`src/rtl/shift_add_mult_pkg.sv`:
```
// Shared types and helpers for the sequential shift-and-add multiplier.
package shift_add_mult_pkg;

    typedef enum logic [1:0] {
        IDLE,
        RUN,
        DONE
    } state_t;

    // Wide enough to hold the values 0..n inclusive.
    function automatic int cnt_width(input int n);
        return $clog2(n + 1);
    endfunction

endpackage

```
`src/rtl/N_ripple_adder.sv`:
```
// N-bit unsigned ripple-carry adder; sum[N] is the carry-out.
module N_ripple_adder #(
    parameter int N = 8
) (
    input  logic [N-1:0] a,
    input  logic [N-1:0] b,
    output logic [N:0]   sum
);

    logic [N:0] carry;

    assign carry[0] = 1'b0;

    for (genvar gi = 0; gi < N; gi++) begin : g_fa
        assign sum[gi]      = a[gi] ^ b[gi] ^ carry[gi];
        assign carry[gi+1]  = (a[gi] & b[gi]) | (carry[gi] & (a[gi] ^ b[gi]));
    end

    assign sum[N] = carry[N];

endmodule

```
`src/rtl/shift_add_multiplier.sv`:
```
// Sequential unsigned NxN multiplier: one shared ripple adder, N shift-and-add
// steps per operation, valid/ready handshakes on operands and product.
module shift_add_multiplier
    import shift_add_mult_pkg::*;
#(
    parameter int N = 8
) (
    input  logic           clk,
    input  logic           rst_n,
    input  logic           start_valid,
    output logic           start_ready,
    input  logic [N-1:0]   a_in,
    input  logic [N-1:0]   b_in,
    output logic           done_valid,
    input  logic           done_ready,
    output logic [2*N-1:0] product,
    output logic           busy
);

    localparam int CW = cnt_width(N);

    state_t           state_reg,   state_next;
    logic [N-1:0]     mcand_reg,   mcand_next;
    logic [N-1:0]     mplier_reg,  mplier_next;
    logic [N:0]       acc_reg,     acc_next;
    logic [CW-1:0]    cnt_reg,     cnt_next;
    logic [2*N-1:0]   product_reg, product_next;

    logic [N-1:0]     addend;
    logic [N:0]       sum;

    assign addend = mplier_reg[0] ? mcand_reg : '0;

    N_ripple_adder #(.N(N)) u_adder (
        .a   (acc_reg[N-1:0]),
        .b   (addend),
        .sum (sum)
    );

    always_ff @(posedge clk or negedge rst_n) begin
        if (!rst_n) begin
            state_reg   <= IDLE;
            mcand_reg   <= '0;
            mplier_reg  <= '0;
            acc_reg     <= '0;
            cnt_reg     <= '0;
            product_reg <= '0;
        end else begin
            state_reg   <= state_next;
            mcand_reg   <= mcand_next;
            mplier_reg  <= mplier_next;
            acc_reg     <= acc_next;
            cnt_reg     <= cnt_next;
            product_reg <= product_next;
        end
    end

    always_comb begin
        state_next   = state_reg;
        mcand_next   = mcand_reg;
        mplier_next  = mplier_reg;
        acc_next     = acc_reg;
        cnt_next     = cnt_reg;
        product_next = product_reg;

        case (state_reg)
            IDLE: begin
                if (start_valid) begin
                    mcand_next  = a_in;
                    mplier_next = b_in;
                    acc_next    = '0;
                    cnt_next    = '0;
                    state_next  = RUN;
                end
            end
            RUN: begin
                // Right-shift {sum, mplier}: the adder carry sum[N] lands in the
                // top of acc, sum[0] moves into the low partial product.
                acc_next    = {1'b0, sum[N:1]};
                mplier_next = {sum[0], mplier_reg[N-1:1]};
                cnt_next    = cnt_reg + 1'b1;
                if (cnt_reg == CW'(N - 1)) begin
                    product_next = {sum, mplier_reg[N-1:1]};
                    state_next   = DONE;
                end
            end
            DONE: begin
                if (done_ready) begin
                    state_next = IDLE;
                end
            end
            default: begin
                state_next = IDLE;
            end
        endcase
    end

    assign start_ready = (state_reg == IDLE);
    assign done_valid  = (state_reg == DONE);
    assign busy        = (state_reg != IDLE);
    assign product     = product_reg;

endmodule

```
`config.mk`:
```
export PLATFORM = asap7
export DESIGN_NAME = shift_add_multiplier
export DESIGN_NICKNAME = d
export VERILOG_FILES = /design/src/rtl/shift_add_mult_pkg.sv /design/src/rtl/N_ripple_adder.sv /design/src/rtl/shift_add_multiplier.sv
export SDC_FILE = /design/constraint.sdc
export NUM_CORES = 1
export LEC_CHECK = 0
export ABC_AREA = 0
export BUFFER_PORTS_ARGS = -buffer_cell BUFx2_ASAP7_75t_R
export CAP_MARGIN = 20
export CORE_MARGIN = 1
export CORE_UTILIZATION = 53
export CORNER = WC
export DETAILED_ROUTE_END_ITERATION = 16
export PLACE_DENSITY = 0.84
export REMOVE_ABC_BUFFERS = 1
export SYNTH_ARGS = -nofsm -noshare
export SYNTH_HDL_FRONTEND = slang
export SYNTH_SLANG_ARGS = --single-unit
```
`constraint.sdc`:
```
# times in ps, capacitances in fF
create_clock -name clk -period 996 [get_ports clk]
set_input_delay 49.8 -clock clk [delete_from_list [all_inputs] [get_ports clk]]
set_output_delay 49.8 -clock clk [all_outputs]
set_load 2 [all_outputs]
```
==> results of run 1 <==
power by group:
group | leakage [nW] | internal (mW) | switching (mW) | total (mW)
registers | 110 | 0.0743 | 0.0199 | 0.0942
logic | 214 | 0.0560 | 0.0564 | 0.113
clock network | 8.60 | 0.00531 | 0.0142 | 0.0195
layout by cell type (no fill, tap or decap), drive strengths merged:
cell type  Yosys  layout
OR4            1       1
AO21          15      15
NAND2         17      17
OR2            1       1
AND3           1       1
AOI21          7       7
BUF           15      57
AND2           7       7
DFFASRHQN     46      46
NOR3           1       1
FA             7       7
AO221          1       1
AO32           2       2
OR3           12      12
NOR2          16      16
OAI22          6       6
OAI21          5       5
TIEHI          1      46
OA211          8       8
OA21          15      15
INV           42      45
how the worst max path moves through the flow:
stage          depth (start not counted)  slack, ps          end     startpoint
3_5_place_dp                          15        228  product[14]  mplier_reg[0]
2_1_floorplan                         15        271  product[14]  mplier_reg[0]
4_1_cts                               15        218  product[14]  mplier_reg[0]
6_report                              15        226  product[14]  mplier_reg[0]
5_1_grt                               15        191  product[14]  mplier_reg[0]
3_3_place_gp                          15        249  product[14]  mplier_reg[0]
what timing repair did:
item	CTS	global route
endpoints found under the hold margin	26	2
hold buffers	11	2
setup buffers	0	0
worst max-delay path: stages, from the launching register on:
cell,delay (ps)
DFFASRHQNx1,161
NOR2x1,59
FAx1,46
INVx1,28
FAx1,35
INVx1,29
FAx1,34
INVx1,28
FAx1,34
INVx1,27
FAx1,33
INVx1,27
FAx1,51
FAx1,86
AND2x2,40
AO21x2,25
area by class of cell:
class                   instances  share of cell area, %
clock inverters                 3                  0.611
flip-flops and latches         46                   43.0
well taps                      58                   4.17
tie cells                      46                   4.96
multi-input cells             122                   32.3
clock buffers                   5                  0.899
repair buffers                 52                   9.35
inverters                      42                   4.75
logic make-up after synthesis:
kind of cell	after synthesis	synth area share, %
and+or+nand+nor	56	15.1
DFF	46	50.9
adders and majority gates	7	4.17
other	1	0.128
AOI/OAI and AO/OA	59	18.8
buffers and inverters	57	10.8
per-stage QoR:
stage                     area (um2)  setup WS (ps)
final                           40.5            226
after global routing            40.5            191
after CTS                       40.4            218
after detailed placement        39.0            228
after global placement          39.0            249
after floorplan                 34.5            271
layer usage:
layer | GRT usage [%] | wire length (um) | vias to the layer above
M6 | 0 | 0 | 0
M7 | 0 | 0 | -
M1 | - | - | 831
M2 | 16.2 | 200 | 1179
M3 | 14.1 | 268 | 107
M4 | 2.78 | 48 | 24
M5 | 2.85 | 26 | 0
==> run metrics, run 1 <==
Layout Utilization 64.8%; synthesis warning total 1; peak supply drop 1.26 mV; CP required 1056 ps; Hold Startpoint b_in[3]; LEAKAGE 333 nW; Avg Inst Size Synth 0.152 um2; status completed; via count 2141; r2r startpoint mplier_reg[0]; mapped cell area 34.3 um2; Antenna Violating Nets Remaining 0; H-tree Lvls 2; clk sinks 46; Max-Cap Viols 0; clock edge transition at the registers on the reported setup and hold paths 69 ps; skew final 10.4 ps; largest net degree at the start of global routing 32; Design Power 226 uW; post-route insts no fill 374; Hold Path End mplier_reg[3]; Synth Flop Type DFFASRHQNx1; global router's overall resource usage 7.30%; Multi-input gate area 13.1 um2; reg2reg end product[14]; Worst Tran Pin Value 253 ps; flops & latches, synth 46; cell taking the most area after synthesis DFFASRHQNx1; crit path kind reg -> reg; IO buf count 38; wire per inst 1.45 um; RSZ-0062 raised after global routing no; # rows 29; die area 101 um2; Post-synth top cells 46 x DFFASRHQNx1, 40 x INVx1, 16 x NAND2x1, 16 x NOR2x1, 15 x OA21x2; Placeable Area 62.6 um2; Synth Instances 226; nature of the critical path endpoint register; worst reg2reg path depth 15; top-area cell type share of the netlist area 50.9%; Rel. slew slack 20.9%; Cells on Worst Hold Path 4; max-slew violation count 0; CTS resizes 0; PD cells 5580 mW/mm2; DIE WIDTH 10.0 um; share of layout cells above drive strength 1 31.0%; via density per instance 5.72; sequential share of the synthesized area 50.9%; final setup fails 0; Critical Path AT 829 ps; Clock Path Buffers 2; Final Hold Slack 8.83 ps; number of fillers in the final layout 334; hold crit path type in -> reg; Period minus WS final 770 ps; worst skew pair latency 85 ps; detailed placement HPWL 411 um; global route overflow 0; fin crit share 77.3%; max reg flops 16; drt pass-1 iters 3; TritonCTS clock tree done; Max FO, Critical Path 10; die height 10.0 um; final WL 544 um; Synth area leaders DFFASRHQNx1 51%, INVx1 5.1%, OA21x2 4.5%; number of global-route vias before repair 2127; Inst Count DP 353; most frequent cell after synthesis DFFASRHQNx1; cts bufs inserted 5; first-pass GRT wire length 943 um; area delta synth->final 18.3%; Residual DRC 0; # IOs 39; Routability Congestion 0.510; DR iter-0 viols 58; # diodes 0; nets 342; crit path launch type register; register cell area after layout 17.4 um2; Initial Util 54.8%; R2R setup slack 226 ps; ys async rst share 100%; final hold vios 0; setup TNS 0 ps; synth unique cells 29; CTS root buf BUFx2; f_max 1300 MHz
(Power assumes the default switching activity.)
==> inputs of run 2 (changes only) <==
ABC_AREA = 1   (was 0)
clock period = 714 ps   (was 996 ps; I/O delays follow)
==> run 2 against run 1 <==
Net effect:
- non-clock buffer count increased by 22
- setup slack got worse by 200 ps
- clock power up 74%
- flip-flop and latch count stayed put
- count of clock-buffer cells in the layout rose by 2
- total power increased by 47%
- clock skew fell by 0.70 ps
- sequential power grew 28%
- sequential share of layout area is 3.2 points lower
- register-to-register slack got worse by 200 ps
- highest routed layer unchanged
- first-iteration DRC count fell by 45%
==> run metrics, run 2 <==
crit path launch type register (unchanged); CTS root buf BUFx2 (unchanged); wire per inst 1.46 um (was 1.45 um); Avg Inst Size Synth 0.160 um2 (was 0.152 um2); global route overflow 0 (unchanged); peak supply drop 2.11 mV (was 1.26 mV); Clock Path Buffers 2 (unchanged); cell chain of the critical path NOR2x1, AND2x2, FAx1, INVx1, FAx1, INVx1, FAx1, INVx1, FAx1, INVx1, FAx1, INVx1, FAx1, FAx1, INVx1, OAI21x1 (was NOR2x1, FAx1, INVx1, FAx1, INVx1, FAx1, INVx1, FAx1, INVx1, FAx1, INVx1, FAx1, FAx1, AND2x2, AO21x2); Max FO, Critical Path 3 (was 10); clock edge transition at the registers on the reported setup and hold paths 67 ps (was 69 ps); ys async rst share 100% (unchanged); CP max stage delay 109 ps (was 161 ps); PD cells 7590 mW/mm2 (was 5580 mW/mm2); worst skew pair latency 85 ps (about the same); Post-synth top cells 50 x OAI21x1, 46 x DFFASRHQNx1, 34 x INVx1, 18 x NOR2x1, 10 x NAND2x1 (was 46 x DFFASRHQNx1, 40 x INVx1, 16 x NAND2x1, 16 x NOR2x1, 15 x OA21x2); hold crit path type in -> async (was in -> reg); flops & latches, synth 46 (unchanged); Synth Flop Type DFFASRHQNx1 (unchanged); most common cell after layout, fill and taps aside BUFx2 (unchanged); final hold vios 0 (unchanged); mapped cell area 35.0 um2 (was 34.3 um2); status completed (unchanged); Final Hold Slack 0.946 ps (was 8.83 ps); max-slew violation count 0 (unchanged); placed instance area 40.6 um2 (was 39.0 um2); Routability Congestion 0.526 (was 0.510); Initial Util 55.2% (was 54.8%); die height 10.1 um (was 10.0 um); first-pass GRT wire length 970 um (was 943 um); number of global-route vias before repair 2221 (was 2127); Synth Instances 219 (was 226); reg2reg end product[14] (unchanged); via density per instance 5.86 (was 5.72); cell taking the most area after synthesis DFFASRHQNx1 (unchanged); Period minus WS final 687 ps (was 770 ps); share of layout cells above drive strength 1 33.0% (was 31.0%); synth unique cells 27 (was 29); Reg power frac 36.4% (was 41.6%); max reg flops 16 (unchanged); DIE WIDTH 10.1 um (was 10.0 um); H-tree Lvls 2 (unchanged); worst reg2reg path depth 16 (was 15); cts bufs inserted 5 (unchanged); cell-internal power 186 uW (was 136 uW); global router's overall resource usage 7.41% (was 7.30%); die area 103 um2 (was 101 um2); Design Power 333 uW (was 226 uW); Layout Utilization 69.1% (was 64.8%); DR iter-0 viols 32 (was 58); sw frac 43.9% (was 40.0%); top-area cell type share of the netlist area 49.8% (was 50.9%); final setup fails 0 (unchanged); Final Cell Area 43.9 um2 (was 40.5 um2); # IOs 39 (unchanged); drt pass-1 iters 3 (unchanged); final WL 577 um (was 544 um); sequential share of the synthesized area 49.8% (was 50.9%); dpl ws -1.23 ps (was 228 ps); Worst Tran Pin Value 225 ps (was 253 ps); detailed placement HPWL 402 um (was 411 um); R2R setup slack 27 ps (was 226 ps); TritonCTS clock tree done (unchanged); largest net degree at the start of global routing 29 (was 32); via count 2308 (was 2141); Residual DRC 0 (unchanged); Most common cell on crit path FAx1 (unchanged); Comb pwr share 53.4% (was 49.7%); family with the most delay on the worst path adder cells (unchanged); skew final 9.71 ps (was 10.4 ps); Synth area leaders DFFASRHQNx1 50%, OAI21x1 17%, NOR2x1 4.5% (was DFFASRHQNx1 51%, INVx1 5.1%, OA21x2 4.5%); Antenna Violating Nets Remaining 0 (unchanged); most frequent cell after synthesis OAI21x1 (was DFFASRHQNx1); area delta synth->final 25.3% (was 18.3%); Rel. slew slack 29.7% (was 20.9%); # rows 29 (unchanged); Critical Path AT 739 ps (was 829 ps); sum of buffers and inverters on the critical path 6 (was 5); CTS resizes 0 (unchanged); Clk pwr share 10.2% (was 8.6%); r2r startpoint mplier_reg[0] (unchanged); nature of the critical path endpoint register (unchanged); fin crit share 96.1% (was 77.3%); nets 362 (was 342); crit path kind reg -> reg (unchanged); Placeable Area 63.4 um2 (was 62.6 um2); CP required 767 ps (was 1056 ps); Critical-path top delay cell DFFASRHQNx1 (unchanged); # diodes 0 (unchanged); switching power 146 uW (was 90.5 uW); Max-Cap Viols 0 (unchanged); clk sinks 46 (unchanged); LEAKAGE 386 nW (was 333 nW); IO buf count 38 (unchanged); slack of the critical path 27.5 ps (was 226 ps); synthesis warning total 1 (unchanged); RSZ-0062 raised after global routing yes (was no); f_max 1460 MHz (was 1300 MHz); most frequent cells in the layout 77 x BUFx2, 50 x OAI21x1, 46 x DFFASRHQNx1, 46 x TIEHIx1, 34 x INVx1 (was 57 x BUFx2, 46 x DFFASRHQNx1, 46 x TIEHIx1)
run 2: cell types whose count changed in the layout (fill, tap and decap cells not counted), sizes merged, moves of 5 or more:
| cell | previous run | this run |
|---|---|---|
| OA21 | 15 | 9 |
| BUF | 57 | 81 |
| INV | 45 | 38 |
| AOI21 | 7 | 2 |
| AO21 | 15 | 1 |
| OA211 | 8 | 0 |
| NAND2 | 17 | 12 |
| OR3 | 12 | 1 |
| OAI21 | 5 | 50 |
run 2: worst max-delay path by stage:
stage / startpoint / end / cells after the start
2_1_floorplan: mplier_reg[0] / product[14] / 16
3_3_place_gp: mplier_reg[0] / product[14] / 16
3_5_place_dp: mplier_reg[0] / product[14] / 16
4_1_cts: mplier_reg[0] / product[14] / 16
5_1_grt: mplier_reg[0] / product[14] / 16
6_report: mplier_reg[0] / product[14] / 16
run 2: worst register-to-register path, stage by stage (launching register included):
cell and delay, ps:
DFFASRHQNx1 109, NOR2x1 31, AND2x2 37, FAx1 30, INVx1 27, FAx1 34
INVx1 27, FAx1 33, INVx1 26, FAx1 33, INVx1 26, FAx1 34
INVx1 27, FAx1 45, FAx1 86, INVx1 29, OAI21x1 22
run 2: power groups by stage:
stage	clock network [mW]	logic [mW]	registers (mW)
finish	0.0339	0.178	0.121
CTS	0.0342	0.178	0.121
floorplan	0	0.145	0.122
detailed placement	0	0.174	0.123
global route	0.0356	0.188	0.123
global placement	0	0.171	0.123
run 2: logic make-up (layout without fill, tap and decap cells):
family          after synthesis  in the layout  share of synthesized area [%]
other cells                   1             46                          0.125
flops                        46             46                           49.8
simple gates                 45             45                           13.1
compound gates               71             71                           23.9
xor+xnor                      2              2                          0.916
fa+ha+maj                     7              7                           4.08
buf+inv                      47            119                           8.04
run 2: metrics by stage:
stage	instances	setup TNS, ps
floorplan	254	-36.1
global placement	353	0
detailed placement	353	-1.23
CTS	390	0
global route	394	-9.15
finish	394	0
run 2: area by class of cell:
class	count	area (um2)
fill	347	19.6
sequential	46	17.4
multi-input combinational	125	14.7
timing repair buffer	74	5.48
tie	46	2.01
inverter	37	1.69
tap	58	1.69
clock buffer	7	0.744
clock inverter	1	0.0875
run 2: per-layer routing:
layer / track usage [%] / vias to the layer above / wire length, um / share of wire (%)
M1: - / 862 / - / -
M2: 16.2 / 1285 / 198 / 34
M3: 14.9 / 130 / 294 / 51
M4: 2.43 / 31 / 58 / 10
M5: 2.79 / 0 / 26 / 4.5
M6: 0 / 0 / 0 / 0
M7: 0 / - / 0 / 0
run 2: what timing repair did:
action	CTS	global route
endpoints found under the hold margin	33	3
hold buffers	27	3
pin swaps	1	1
endpoints found under the setup margin	2	2
setup buffers	2	1
